[config.mk]
export PLATFORM = ihp-sg13g2
export DESIGN_NAME = display_capture_4digit
export DESIGN_NICKNAME = d
export VERILOG_FILES = /design/src/rtl/display_capture_4digit_pkg.sv /design/src/rtl/segs27dec.sv /design/src/rtl/display_capture_4digit.sv
export SDC_FILE = /design/constraint.sdc
export NUM_CORES = 1
export LEC_CHECK = 0
export ABC_AREA = 0
export ABC_CLOCK_PERIOD_IN_PS = 1190
export BUFFER_PORTS_ARGS = -buffer_cell sg13g2_buf_4
export CAP_MARGIN = 20
export CELL_PAD_IN_SITES_DETAIL_PLACEMENT = 0
export CELL_PAD_IN_SITES_GLOBAL_PLACEMENT = 1
export CORE_UTILIZATION = 40
export CTS_CLUSTER_DIAMETER = 100
export CTS_CLUSTER_SIZE = 8
export DETAILED_ROUTE_END_ITERATION = 7
export PLACE_DENSITY = 0.77
export RECOVER_POWER = 25
export SYNTH_ARGS = -nofsm -noshare
export SYNTH_HDL_FRONTEND = slang
export SYNTH_HIERARCHICAL = 1
export SYNTH_SLANG_ARGS = --single-unit
[constraint.sdc]
create_clock -name clk -period 1.19 [get_ports clk]
set_clock_uncertainty 0.2 [all_clocks]
set_input_delay 0.0595 -clock clk [delete_from_list [all_inputs] [get_ports clk]]
set_output_delay 0.0595 -clock clk [all_outputs]
set_load 0.02 [all_outputs]
[src/rtl/display_capture_4digit_pkg.sv]
// Shared 7-segment table and decode codes for the display driver and the capture monitor.
package display_capture_4digit_pkg;

    localparam int unsigned NUM_DIGITS = 4;
    localparam int unsigned SEG_W      = 7;
    localparam int unsigned DEC_W      = 4;

    // {a,b,c,d,e,f,g}, active-high
    localparam logic [SEG_W-1:0] SEG_0   = 7'b1111110;
    localparam logic [SEG_W-1:0] SEG_1   = 7'b0110000;
    localparam logic [SEG_W-1:0] SEG_2   = 7'b1101101;
    localparam logic [SEG_W-1:0] SEG_3   = 7'b1111001;
    localparam logic [SEG_W-1:0] SEG_4   = 7'b0110011;
    localparam logic [SEG_W-1:0] SEG_5   = 7'b1011011;
    localparam logic [SEG_W-1:0] SEG_6   = 7'b1011111;
    localparam logic [SEG_W-1:0] SEG_7   = 7'b1110000;
    localparam logic [SEG_W-1:0] SEG_8   = 7'b1111111;
    localparam logic [SEG_W-1:0] SEG_9   = 7'b1111011;
    localparam logic [SEG_W-1:0] SEG_OFF = 7'b0000000;

    localparam logic [DEC_W-1:0] DEC_OFF = 4'hF;
    localparam logic [DEC_W-1:0] DEC_BAD = 4'hE;

endpackage

[src/rtl/segs27dec.sv]
// Combinational inverse of the driver's dec27segs encoder: {a..g} -> dec code plus illegal flag.
module segs27dec
    import display_capture_4digit_pkg::*;
(
    input  logic [SEG_W-1:0] segs,
    output logic [DEC_W-1:0] dec_c,
    output logic             bad_c
);

    always_comb begin
        dec_c = DEC_BAD;
        bad_c = 1'b0;
        case (segs)
            SEG_0:   dec_c = 4'h0;
            SEG_1:   dec_c = 4'h1;
            SEG_2:   dec_c = 4'h2;
            SEG_3:   dec_c = 4'h3;
            SEG_4:   dec_c = 4'h4;
            SEG_5:   dec_c = 4'h5;
            SEG_6:   dec_c = 4'h6;
            SEG_7:   dec_c = 4'h7;
            SEG_8:   dec_c = 4'h8;
            SEG_9:   dec_c = 4'h9;
            SEG_OFF: dec_c = DEC_OFF;
            default: bad_c = 1'b1;
        endcase
    end

endmodule

[src/rtl/display_capture_4digit.sv]
// Display bus monitor: debounces each strobed digit, decodes it back to dec/dp, and tracks
// frame completion, bus liveness and sticky protocol errors.
module display_capture_4digit
    import display_capture_4digit_pkg::*;
#(
    parameter int unsigned CONFIRM = 2,
    parameter int unsigned TIMEOUT = 256
) (
    input  logic        clk,
    input  logic        rst,
    input  logic [7:0]  segments,
    input  logic [3:0]  digits,
    output logic [15:0] decs,
    output logic [3:0]  points,
    output logic        valid,
    output logic        frame_done,
    output logic        err_pattern,
    output logic        err_strobe
);

    localparam int unsigned CW = $clog2(CONFIRM + 1);
    localparam int unsigned TW = $clog2(TIMEOUT);

    logic [DEC_W-1:0]      dec_c;
    logic                  bad_c;
    logic                  strobe_ok_c;
    logic                  strobe_multi_c;
    logic [NUM_DIGITS-1:0] conf_c;

    logic [15:0]           decs_q, decs_d;
    logic [3:0]            points_q, points_d;
    logic                  valid_q, valid_d;
    logic                  frame_done_q, frame_done_d;
    logic                  err_pattern_q, err_pattern_d;
    logic                  err_strobe_q, err_strobe_d;
    logic [NUM_DIGITS-1:0] seen_q, seen_d;
    logic [TW-1:0]         tmo_q, tmo_d;

    segs27dec u_dec (
        .segs  (segments[7:1]),
        .dec_c (dec_c),
        .bad_c (bad_c)
    );

    // Legal strobe is exactly one bit; zero is idle, anything else is a bus fault.
    assign strobe_ok_c    = (digits != 4'h0) && ((digits & (digits - 4'h1)) == 4'h0);
    assign strobe_multi_c = (digits != 4'h0) && !strobe_ok_c;

    for (genvar gi = 0; gi < NUM_DIGITS; gi++) begin : g_slice
        logic [7:0]    shadow_q, shadow_d;
        logic [CW-1:0] cnt_q, cnt_d;
        logic          hit_c;

        assign hit_c = strobe_ok_c && digits[gi];

        // A changed pattern restarts the run; a repeat counts up and saturates at CONFIRM.
        always_comb begin
            shadow_d = shadow_q;
            cnt_d    = cnt_q;
            if (hit_c) begin
                if (segments != shadow_q) begin
                    shadow_d = segments;
                    cnt_d    = CW'(1);
                end else if (cnt_q != CW'(CONFIRM)) begin
                    cnt_d = cnt_q + CW'(1);
                end
            end
        end

        assign conf_c[gi] = hit_c && (cnt_d == CW'(CONFIRM));

        always_ff @(posedge clk) begin
            if (rst) begin
                shadow_q <= '0;
                cnt_q    <= '0;
            end else begin
                shadow_q <= shadow_d;
                cnt_q    <= cnt_d;
            end
        end
    end

    always_comb begin
        decs_d        = decs_q;
        points_d      = points_q;
        valid_d       = valid_q;
        frame_done_d  = 1'b0;
        err_pattern_d = err_pattern_q;
        err_strobe_d  = err_strobe_q;
        seen_d        = seen_q;
        tmo_d         = tmo_q;

        // A full mask closes the frame; a confirmation this cycle belongs to the next one.
        if (seen_q == 4'hF) begin
            frame_done_d = 1'b1;
            valid_d      = 1'b1;
            seen_d       = '0;
        end
        seen_d = seen_d | conf_c;

        for (int i = 0; i < NUM_DIGITS; i++) begin
            if (conf_c[i]) begin
                decs_d[4*i +: 4] = dec_c;
                points_d[i]      = segments[0];
            end
        end

        if (strobe_multi_c)        err_strobe_d  = 1'b1;
        if (strobe_ok_c && bad_c)  err_pattern_d = 1'b1;

        // Liveness: any legal strobe reloads; otherwise count and saturate at expiry.
        if (strobe_ok_c) begin
            tmo_d = '0;
        end else begin
            if (tmo_q != TW'(TIMEOUT - 1)) tmo_d = tmo_q + TW'(1);
            if (tmo_d == TW'(TIMEOUT - 1)) begin
                valid_d = 1'b0;
                seen_d  = '0;
            end
        end
    end

    always_ff @(posedge clk) begin
        if (rst) begin
            decs_q        <= 16'hFFFF;
            points_q      <= '0;
            valid_q       <= 1'b0;
            frame_done_q  <= 1'b0;
            err_pattern_q <= 1'b0;
            err_strobe_q  <= 1'b0;
            seen_q        <= '0;
            tmo_q         <= '0;
        end else begin
            decs_q        <= decs_d;
            points_q      <= points_d;
            valid_q       <= valid_d;
            frame_done_q  <= frame_done_d;
            err_pattern_q <= err_pattern_d;
            err_strobe_q  <= err_strobe_d;
            seen_q        <= seen_d;
            tmo_q         <= tmo_d;
        end
    end

    assign decs        = decs_q;
    assign points      = points_q;
    assign valid       = valid_q;
    assign frame_done  = frame_done_q;
    assign err_pattern = err_pattern_q;
    assign err_strobe  = err_strobe_q;

endmodule

# [After elaboration in Yosys (flattened, before gate mapping)]
# Index checks and enable logic that the tools add are counted.
[word_totals] in_bits=14 regBits=76
[classes] n_reduce_logical=21 muxes=23 bitwise=2 addsub=6 n_eq_ne=25
[op_table] cell="$eq A7 B7 Y1 const B" n=8
[op_table] cell="$pmux W4 S11" n=1
[op_table] cell="$ne A8 B8 Y1" n=4
[op_table] cell="$mux W2" n=12
[op_table] cell="$mux W8" n=2
[op_table] cell="$eq A7 B6 Y1 const B" n=2
[op_table] cell="$mux W4" n=3
[op_table] cell="$logic_and A1 B1 Y1" n=11
[op_table] cell="$reduce_or A11 Y1" n=1
[op_table] cell="$add A2 B1 Y2 const B" n=4
[op_table] cell="$add A8 B1 Y8 const B" n=1
[op_table] cell="$eq A2 B2 Y1 const B" n=4
[op_table] cell="$eq A8 B8 Y1 const B" n=1
[op_table] cell="$ne A2 B2 Y1 const B" n=4
[op_table] cell="$ne A8 B8 Y1 const B" n=1
[op_table] cell="$reduce_and A2 Y1" n=4
[op_table] cell="$logic_not A7 Y1" n=1
[op_table] cell="$mux W1" n=5
[op_table] cell="$and A4 B4 Y4" n=1
[op_table] cell="$eq A4 B4 Y1 const B" n=1
[op_table] cell="$logic_not A4 Y1" n=1
[op_table] cell="$or A4 B4 Y4" n=1
[op_table] cell="$reduce_bool A4 Y1" n=1
[op_table] cell="$sub A4 B1 Y4 const B" n=1
[op_table] cell="2 further kinds" n=2

# [Logic depth before layout (Yosys ltp)]
# Gate-level depths: netlist of the first run.
[logic_depth] ltp_word=11 ltp_mapped=7

# [Hierarchy]
# Netlist of the first run, hierarchy kept.
[by_module_without_submodules] module="display_capture_4digit" n_inst=1 seq_area_each_um2=3723.1 cells_per_inst=349 area_per_inst_um2=6905.6
[by_module_without_submodules] module="segs27dec" n_inst=1 seq_area_each_um2=0.0 cells_per_inst=36 area_per_inst_um2=408.2

# [Worst setup path before layout of the first run]
# No wires, ideal clock.
[synth_timing] kind="reg-to-reg" startpoint="register g_slice[0].shadow_q[0]" endpoint="register points_q[0], in the netlist points[0]" arrival_time_ns=0.808 setup_time_ns=0.118 period_less_slack_ns=1.126 slack_ns=0.064 stages_incl_launch_ff=7 path_cell_list="dfrbpq_1 xnor2_1 nand4_1 nor2_2 nand3b_1 buf_4 mux2_1"
[synth_via] elab_chain_cells=5
[synth_rtl] element="start, declared" line="display_capture_4digit.sv:50" source="logic [7:0] shadow_q, shadow_d;"
[synth_rtl] element="start signal, assigned" line="display_capture_4digit.sv:77" source="shadow_q <= shadow_d;"
[synth_rtl] element="$ne A8 B8 Y1" line="display_capture_4digit.sv:61" source="if (segments != shadow_q) begin"
[synth_rtl] element="$mux W2" line="display_capture_4digit.sv:61"
[synth_rtl] element="$mux W2" line="display_capture_4digit.sv:60" source="if (hit_c) begin"
[synth_rtl] element="$eq A2 B2 Y1" line="display_capture_4digit.sv:70" source="assign conf_c[gi] = hit_c && (cnt_d == CW'(CONFIRM));"
[synth_rtl] element="$logic_and A1 B1 Y1" line="display_capture_4digit.sv:70"
[synth_rtl] element="end signal, assigned" line="display_capture_4digit.sv:135" source="points_q <= points_d;"
[synth_rtl] element="end, declared" line="display_capture_4digit.sv:31" source="logic [3:0] points_q, points_d;"
# Every way passes these cells.
# A chain may end at the register's enable or synchronous reset.

# [Final worst setup path of the first run]
[layout_timing] startpoint="input digits[2]" endpoint="register decs_q[4], in the netlist decs[4]"
[layout_via] elab_chain_cells=8 word_cells_on_any_way=9 cone_classes="1 x add/sub; 1 x eq/ne; 1 x mux; 1 x bitwise; 5 x reduce/logical"
[layout_rtl] element="start, declared" line="display_capture_4digit.sv:12" source="input logic [3:0] digits,"
[layout_rtl] element="$sub A4 B1 Y4" line="display_capture_4digit.sv:46" source="assign strobe_ok_c = (digits != 4'h0) && ((digits & (digits - 4'h1)) == 4'h0);"
[layout_rtl] element="$and A4 B4 Y4" line="display_capture_4digit.sv:46"
[layout_rtl] element="$logic_not A4 Y1" line="display_capture_4digit.sv:46"
[layout_rtl] element="$logic_and A1 B1 Y1 (*)" line="display_capture_4digit.sv:46"
[layout_rtl] element="$logic_and A1 B1 Y1 (*)" line="display_capture_4digit.sv:54" source="assign hit_c = strobe_ok_c && digits[gi];"
[layout_rtl] element="$mux W2" line="display_capture_4digit.sv:60"
[layout_rtl] element="$eq A2 B2 Y1" line="display_capture_4digit.sv:70"
[layout_rtl] element="$logic_and A1 B1 Y1 (*)" line="display_capture_4digit.sv:70"
[layout_rtl] element="end signal, assigned" line="display_capture_4digit.sv:134" source="decs_q <= decs_d;"
[layout_rtl] element="end, declared" line="display_capture_4digit.sv:30" source="logic [15:0] decs_q, decs_d;"
# Every way passes the cells marked *; elsewhere a longest branch is shown, timed or not.

==> results.md, run 1 <==
- Die width: around 170 µm
- Leakage dissipation: about 0.56 µW
- Worst IR drop on VDD: about 14000 µV
- Proportion of synthesized chip area in sequential cells: roughly half
- CTS Buf Count: 17
- Flops & latches, synth: 76
- Unrepaired setup endpoints after global routing: true
- Combinational family with the most area after synthesis: simple AND/OR/NAND/NOR gates
- Sequential Area: about 3700 µm²
- Drt first-iter violations: roughly 130
- Number of pins exceeding their max-slew limit in the final report: 0
- Synth top area share: 50.9%
- Total number of vias: between 3000 and 4000
- Aggregate negative setup slack: -3.73 ns
- Vias in the first global route: around 3400
- Post-synth top area cell: dfrbpq_1
- Slew at the pin closest to its max-slew limit: slightly below 0.3 ns
- Post-Synthesis Cells: between 300 and 400
- Number of antenna violations at the first check in global routing: 0
- Maximum number of pins on one net before global-route repair: 17
- Hold Crit Start: digits[0]
- Final wirelength: approximately 13 mm
- Master cell of the clock root buffer: buf_4
- Crit-path most repeated cell: buf_4
- Clock insertion delay at the later pin of the skew report: about 0.33 ns
- H-tree Lvls: 4
- Clock tree from TritonCTS: built
- Well Taps: 0
- Port bufs: 37
- Total iterations of the first detailed-routing run: 4
- Multi-input combinational cell area: around 3400 µm²
- Xor and xnor area share after synthesis: around 8.3%
- Initial Utilization: between 40% and 50%
- Detailed-route DRC error count: 0
- Worst setup margin: -0.122 ns
- Pins over their fanout limit: 1
- Wire length of the first global-routing pass: 21.4 mm
- Multiplexer area fraction after synthesis: a little over an eighth
- Number of warnings reported in the yosys synthesis log: 4
- Rows: 35
- Result of the run: finished, violations left
- Die outline area: 29000 µm²
- CTS Sinks: 76
- Distinct cell type count of the synthesized netlist: 30
- Achievable Freq: 0.762 GHz
- Top fanout value on the critical path: 5
- Combined area of all synthesized cells: 7310 µm²
- Max clock buf depth: 2
- Antenna cells: 0
- Critical Path Start Type: input port
- Routability Congestion: 0.457
- Number of inserted filler cells in the final layout: between 900 and 1000
- Violations in the final reports: negative hold slack, max-fanout violations, negative setup slack
- Largest cells by area after synthesis: dfrbpq_1 (51%), mux2_1 (13%), xnor2_1 (6.9%)
- Tightest hold margin: -0.00241 ns
- Worst Path Required: between 1 and 1.5 ns
- Final global-route overflow total: 0
- Overall die height: between 150 and 200 µm
- Post-DP HPWL: a little under 10 mm
- Post-Syn Area per Cell: 19.0 µm²
- Synthesis-to-finish area growth: 34.8%
- Power density of the placed cells: between 500 and 600 nW/µm²
- Shortest clock period the worst path allows after layout: 1.31 ns
- Slowest library cell on the worst path: dlygate4sd3_1
- Fin. Hold Viols: 1
- Clock-pin slew of the registers on the worst-case setup and hold paths: around 0.03 ns
- Arr. time, crit path: 1.33 ns
- Number of setup violations in the final report: 65
- Kind of critical path: in2reg
- GRT Util Overall: under 10%
- Largest stage delay, worst path: ~0.43 ns
- Area of the core region: between 15000 and 20000 µm²
- Worst setup EP type: flip-flop
- Fraction of final layout cells sized beyond drive strength 1: 17.2%
- Launching instance or port of the critical path: digits[2]
- Max-Cap Viols: 0
- Crit path cell chain: buf_4, dlygate4sd3_1, nor2_2, nand3b_1, buf_4, inv_1, nand3_1, buf_4, mux2_1
- Worst flop-to-flop path startpoint: g_slice[0].shadow_q[7]
- Hold Path Class: in2reg
- Simple logic cell fraction of the synthesized area: 18.3%
- Slew Limit Headroom: between 80% and 90%
- Area fraction in compound gates after synthesis: 5.71%
- Period utilisation layout: 110%
- Number of top-level pins: 38
- NumNets Final: approximately 630
- Via/cell ratio: ~5.2
- Average wire per cell in the routed design: roughly 22 µm
- Number of nets still failing antenna checks after routing: 0
==> where the power goes <==
part / total, µW / switching (µW) / internal (µW)
Combinational: 390 / 195 / 194
Clock: 1710 / 691 / 1020
Sequential: 3440 / 16.1 / 3430
Total: 5550 / 902 / 4640
==> repair_timing <==
| action | in CTS | in global routing |
|---|---|---|
| hold buffers | 12 | 4 |
| endpoints found under the hold margin | 62 | 20 |
| resized for setup | 4 | 24 |
| endpoints found under the setup margin | 51 | 73 |
| pin swaps | 14 | 15 |
| setup buffers | 11 | 11 |
==> logic make-up after synthesis <==
kind of cell | Yosys count
AND/OR/NAND/NOR | 142
flip-flops | 76
multiplexers | 54
AO/OA/AOI/OAI | 43
XOR/XNOR | 42
buffers and inverters | 27
other | 1
==> worst max-delay path, delay by kind of cell <==
| family | cells | cell delay [ns] |
|---|---|---|
| buffers and inverters | 5 | 0.80 |
| multiplexers | 1 | 0.13 |
| AND/OR/NAND/NOR | 3 | 0.34 |
==> cell usage in the layout, fill, tap and decap left out, drive strengths merged, types with 15 or more instances in the layout <==
master    n
nor2     19
dfrbpq   76
tiehi    76
mux2     54
nor2b    47
a21oi    23
xnor2    35
inv      17
or2      21
buf     154
nand2    15
==> final cells by class <==
class | count | area share [%]
tie cells | 76 | 5.60
inverters | 13 | 0.718
clock buffers | 17 | 3.98
repair buffers | 150 | 17.1
flip-flops and latches | 76 | 38.0
multi-input cells | 281 | 34.4
clock inverters | 4 | 0.221
==> synthesized netlist by cell type <==
library cell and n:
dfrbpq_1 76, mux2_1 53, nor2b_1 47, xnor2_1 35, a21oi_1 23, or2_1 21, nand2_1 15, o21ai_1 14
inv_1 13, nand4_1 13, nor2_1 10, buf_1 9, nor2_2 9, xor2_1 7, nand3_1 6, and2_1 5
nand3b_1 5, a221oi_1 4, buf_4 4, nand2b_1 3, nor3_1 3, and4_1 2, a21o_1 1, a22oi_1 1
buf_16 1, mux2_2 1, nor3_2 1, nor4_2 1, or3_1 1, tiehi 1
==> per-stage QoR <==
stage / utilization [%] / setup slack (ns) / std cells / power, µW / area, µm²
after floorplan: - / 0.0640 / 460 / 3660 / 7860
after global placement: 50.5 / -0.143 / 566 / 3820 / 9020
after detailed placement: 50.5 / -0.188 / 566 / 3820 / 9020
after CTS: 54.4 / -0.130 / 610 / 5570 / 9710
after global routing: 55.2 / -0.178 / 617 / 5730 / 9860
final: 55.2 / -0.122 / 617 / 5550 / 9860
==> sequential cells by signal (all words and copies together), names as in the netlist <==
signal,flops
decs,16
err_pattern,1
valid,1
tmo_q,8
err_strobe,1
g_slice.cnt_q,8
points,4
seen_q,4
frame_done,1
g_slice.shadow_q,32
==> per-layer routing <==
layer / global-route usage (%) / share of wire (%) / wire (µm) / vias up
Metal1: - / - / - / 1760
Metal2: 16.1 / 54 / 7250 / 1423
Metal3: 10.3 / 44 / 5880 / 35
Metal4: 0 / 2.0 / 265 / 0
Metal5: 0 / 0 / 0 / -
==> worst paths after layout <==
path / endpoint / slack, ns / cells past startpoint
setup / recovery: decs[4] / -0.12 / 9
hold / removal: g_slice[1].cnt_q[0] / -0.002 / 5
setup reg to reg: seen_q[0] / -0.10 / 7
hold reg to reg: valid / 0.09 / 2
No activity file was read; power rests on OpenSTA's default activity.
==> run 2: changes to the inputs <==
- REMOVE_ABC_BUFFERS: default -> 1
==> run 2 against run 1 <==
Net effect:
- the flow still finishes with violations (negative hold slack, max-fanout violations, negative setup slack)
- hold slack worse by 0.084 ns
- combinational power is 3% lower
- via count is 0.99% lower
- sequential power hardly changed
- count of clock-buffer cells in the layout stayed put
- total power is 0.19% lower
- largest cell class unchanged
- final cell count is 0.65% lower
- largest power group unchanged
- non-clock buffer count is 4 lower
- core utilization is 0.25 points lower
- sequential share of layout area is 0.16 points higher
- routed wire length is 3.5% lower
==> results.md, run 2 (same netlist as run 1, synthesis figures left out) <==
- Result of the run: finished, violations left (unchanged)
- Violations in the final reports: negative hold slack, max-fanout violations, negative setup slack (unchanged)
- Overall die height: 170 µm (unchanged)
- Register with the most flip-flops: g_slice.shadow_q (unchanged)
- Number of antenna violations at the first check in global routing: 0 (unchanged)
- Master cell of the clock root buffer: buf_4 (unchanged)
- Via/cell ratio: 5.20 (was 5.22)
- Aggregate negative setup slack: -5.69 ns (was -3.73 ns)
- Critical Path Start Type: input port (unchanged)
- Power density of the placed cells: 564 nW/µm² (was 563 nW/µm²)
- Worst setup EP type: flip-flop (unchanged)
- Number of setup violations in the final report: 58 (was 65)
- Crit path cell chain: buf_4, dlygate4sd3_1, xnor2_1, nand4_1, nor2_2, nand3_1, buf_8, buf_4, a21oi_2 (was buf_4, dlygate4sd3_1, nor2_2, nand3b_1, buf_4, inv_1, nand3_1, buf_4, mux2_1)
- Detailed-route DRC error count: 0 (unchanged)
- Fin. Hold Viols: 7 (was 1)
- Worst IR drop on VDD: 8190 µV (was 13800 µV)
- Pins over their fanout limit: 1 (unchanged)
- Max-Cap Viols: 0 (unchanged)
- Final global-route overflow total: 0 (unchanged)
- Arr. time, crit path: 1.39 ns (was 1.33 ns)
- Hold Path Class: in2reg (unchanged)
- Slew Limit Headroom: 85.7% (was 88.5%)
- Period utilisation layout: 115% (was 110%)
- Routability Congestion: 0.476 (was 0.457)
- H-tree Lvls: 4 (unchanged)
- Total iterations of the first detailed-routing run: 4 (unchanged)
- Clock-pin slew of the registers on the worst-case setup and hold paths: 0.03 ns (about the same)
- Achievable Freq: 0.729 GHz (was 0.762 GHz)
- Clock tree from TritonCTS: built (unchanged)
- Well Taps: 0 (unchanged)
- Slew at the pin closest to its max-slew limit: 0.359 ns (was 0.288 ns)
- Wire length of the first global-routing pass: 21.4 mm (about the same)
- Initial Utilization: 41.0% (unchanged)
- Fin area: 9810 µm² (was 9860 µm²)
- Drt first-iter violations: 137 (was 134)
- CTS Sinks: 76 (unchanged)
- Number of top-level pins: 38 (unchanged)
- Synthesis-to-finish area growth: 34.2% (was 34.8%)
- Most used cells in the layout excluding fill and tap cells: tiehi (76), buf_1 (72), dfrbpq_1 (66) (was buf_1 (79), tiehi (76), dfrbpq_1 (65))
- Vias in the first global route: 3524 (was 3398)
- Worst setup margin: -0.182 ns (was -0.122 ns)
- Clock insertion delay at the later pin of the skew report: 0.34 ns (was 0.33 ns)
- CTS Buf Count: 17 (unchanged)
- Number of standard cells in the layout, taps in and fillers out: 613 (was 617)
- Tightest hold margin: -0.0865 ns (was -0.00241 ns)
- Number of placed cells counting well taps: 565 (was 566)
- Post-DP HPWL: 9.51 mm (was 9.75 mm)
- Fraction of final layout cells sized beyond drive strength 1: 18.1% (was 17.2%)
- Slowest library cell on the worst path: dlygate4sd3_1 (unchanged)
- Max clock buf depth: 2 (unchanged)
- Worst Path Required: 1.21 ns (about the same)
- Unrepaired setup endpoints after global routing: true (unchanged)
- Total number of vias: 3186 (was 3218)
- Shortest clock period the worst path allows after layout: 1.37 ns (was 1.31 ns)
- Number of pins exceeding their max-slew limit in the final report: 0 (unchanged)
- Largest register FFs: 32 (unchanged)
- Top fanout value on the critical path: 7 (was 5)
- Amount of wire on Metal3 after detailed routing: 5.76 mm (was 5.88 mm)
- Routed length on Metal4: 333 µm (was 265 µm)
- Kind of critical path: in2reg (unchanged)
- Average wire per cell in the routed design: 21.1 µm (was 21.7 µm)
- Area of the core region: 17800 µm² (unchanged)
- Overall power consumption: 5540 µW (was 5550 µW)
- Metal2 WL: 6.83 mm (was 7.25 mm)
- Leakage dissipation: 0.563 µW (was 0.559 µW)
- Die outline area: 29000 µm² (unchanged)
- Area after detailed placement: 9010 µm² (was 9020 µm²)
- Rows: 35 (unchanged)
- Crit-path most repeated cell: buf_4 (unchanged)
- Port bufs: 37 (unchanged)
- GRT Util Overall: 6.50% (was 6.47%)
- Number of nets still failing antenna checks after routing: 0 (unchanged)
- Leading cell type in the layout, fill and taps excluded: tiehi (was buf_1)
- Largest stage delay, worst path: 0.41 ns (was 0.43 ns)
- NumNets Final: 625 (was 629)
- Maximum number of pins on one net before global-route repair: 17 (unchanged)
- Die width: 170 µm (unchanged)
- Antenna cells: 0 (unchanged)
- Final wirelength: 12.9 mm (was 13.4 mm)
## run 2: power breakdown
group	internal [µW]	switching (µW)	total [µW]
logic	187	190	378
registers	3430	15.2	3440
clock network	1020	693	1720
## run 2: worst paths after layout
check | end | depth (start not counted) | start | slack, ns
worst max-delay path | seen_q[1] | 9 | segments[5] | -0.18
worst min-delay path | g_slice[0].cnt_q[0] | 5 | digits[2] | -0.09
worst max register to register | seen_q[1] | 7 | g_slice[1].shadow_q[0] | -0.14
worst min register to register | err_pattern | 2 | err_pattern | 0.09
## run 2: metal layers
metal   share of wire (%)  vias up  track usage [%]
Metal1                  -     1754                -
Metal2                 53     1393             15.8
Metal3                 45       39             10.6
Metal4                2.6        0           0.0786
Metal5                  0        -                0
## run 2: through the flow
step	utilization, %	hold slack (ns)	worst slack [ns]
2_1_floorplan	-	-0.0878	-0.0688
3_3_place_gp	50.5	0.0357	-0.152
3_5_place_dp	50.5	0.0325	-0.179
4_1_cts	54.8	-0.0647	-0.182
5_1_grt	55.0	-0.102	-0.263
6_report	55.0	-0.0865	-0.182
## run 2: cell type report
cell class              count  area, µm²
multi-input cells         281       3400
flip-flops and latches     76       3740
inverters                  13       70.8
repair buffers            146       1640
clock inverters             4       21.8
tie cells                  76        552
clock buffers              17        392
fillers                   979       8030
## run 2: worst max-delay path: cells and delay by family
kind,cells,cell delay (ns)
XOR/XNOR,1,0.11
AND/OR/NAND/NOR,3,0.45
AO/OA/AOI/OAI,1,0.05
buffers and inverters,4,0.71
## run 2: timing repair
item,4_1_cts,5_1_grt
setup endpoints to repair,60,72
pin swaps,13,18
hold buffers,12,3
setup buffers,8,10
endpoints found under the hold margin,52,8
resized for setup,14,12
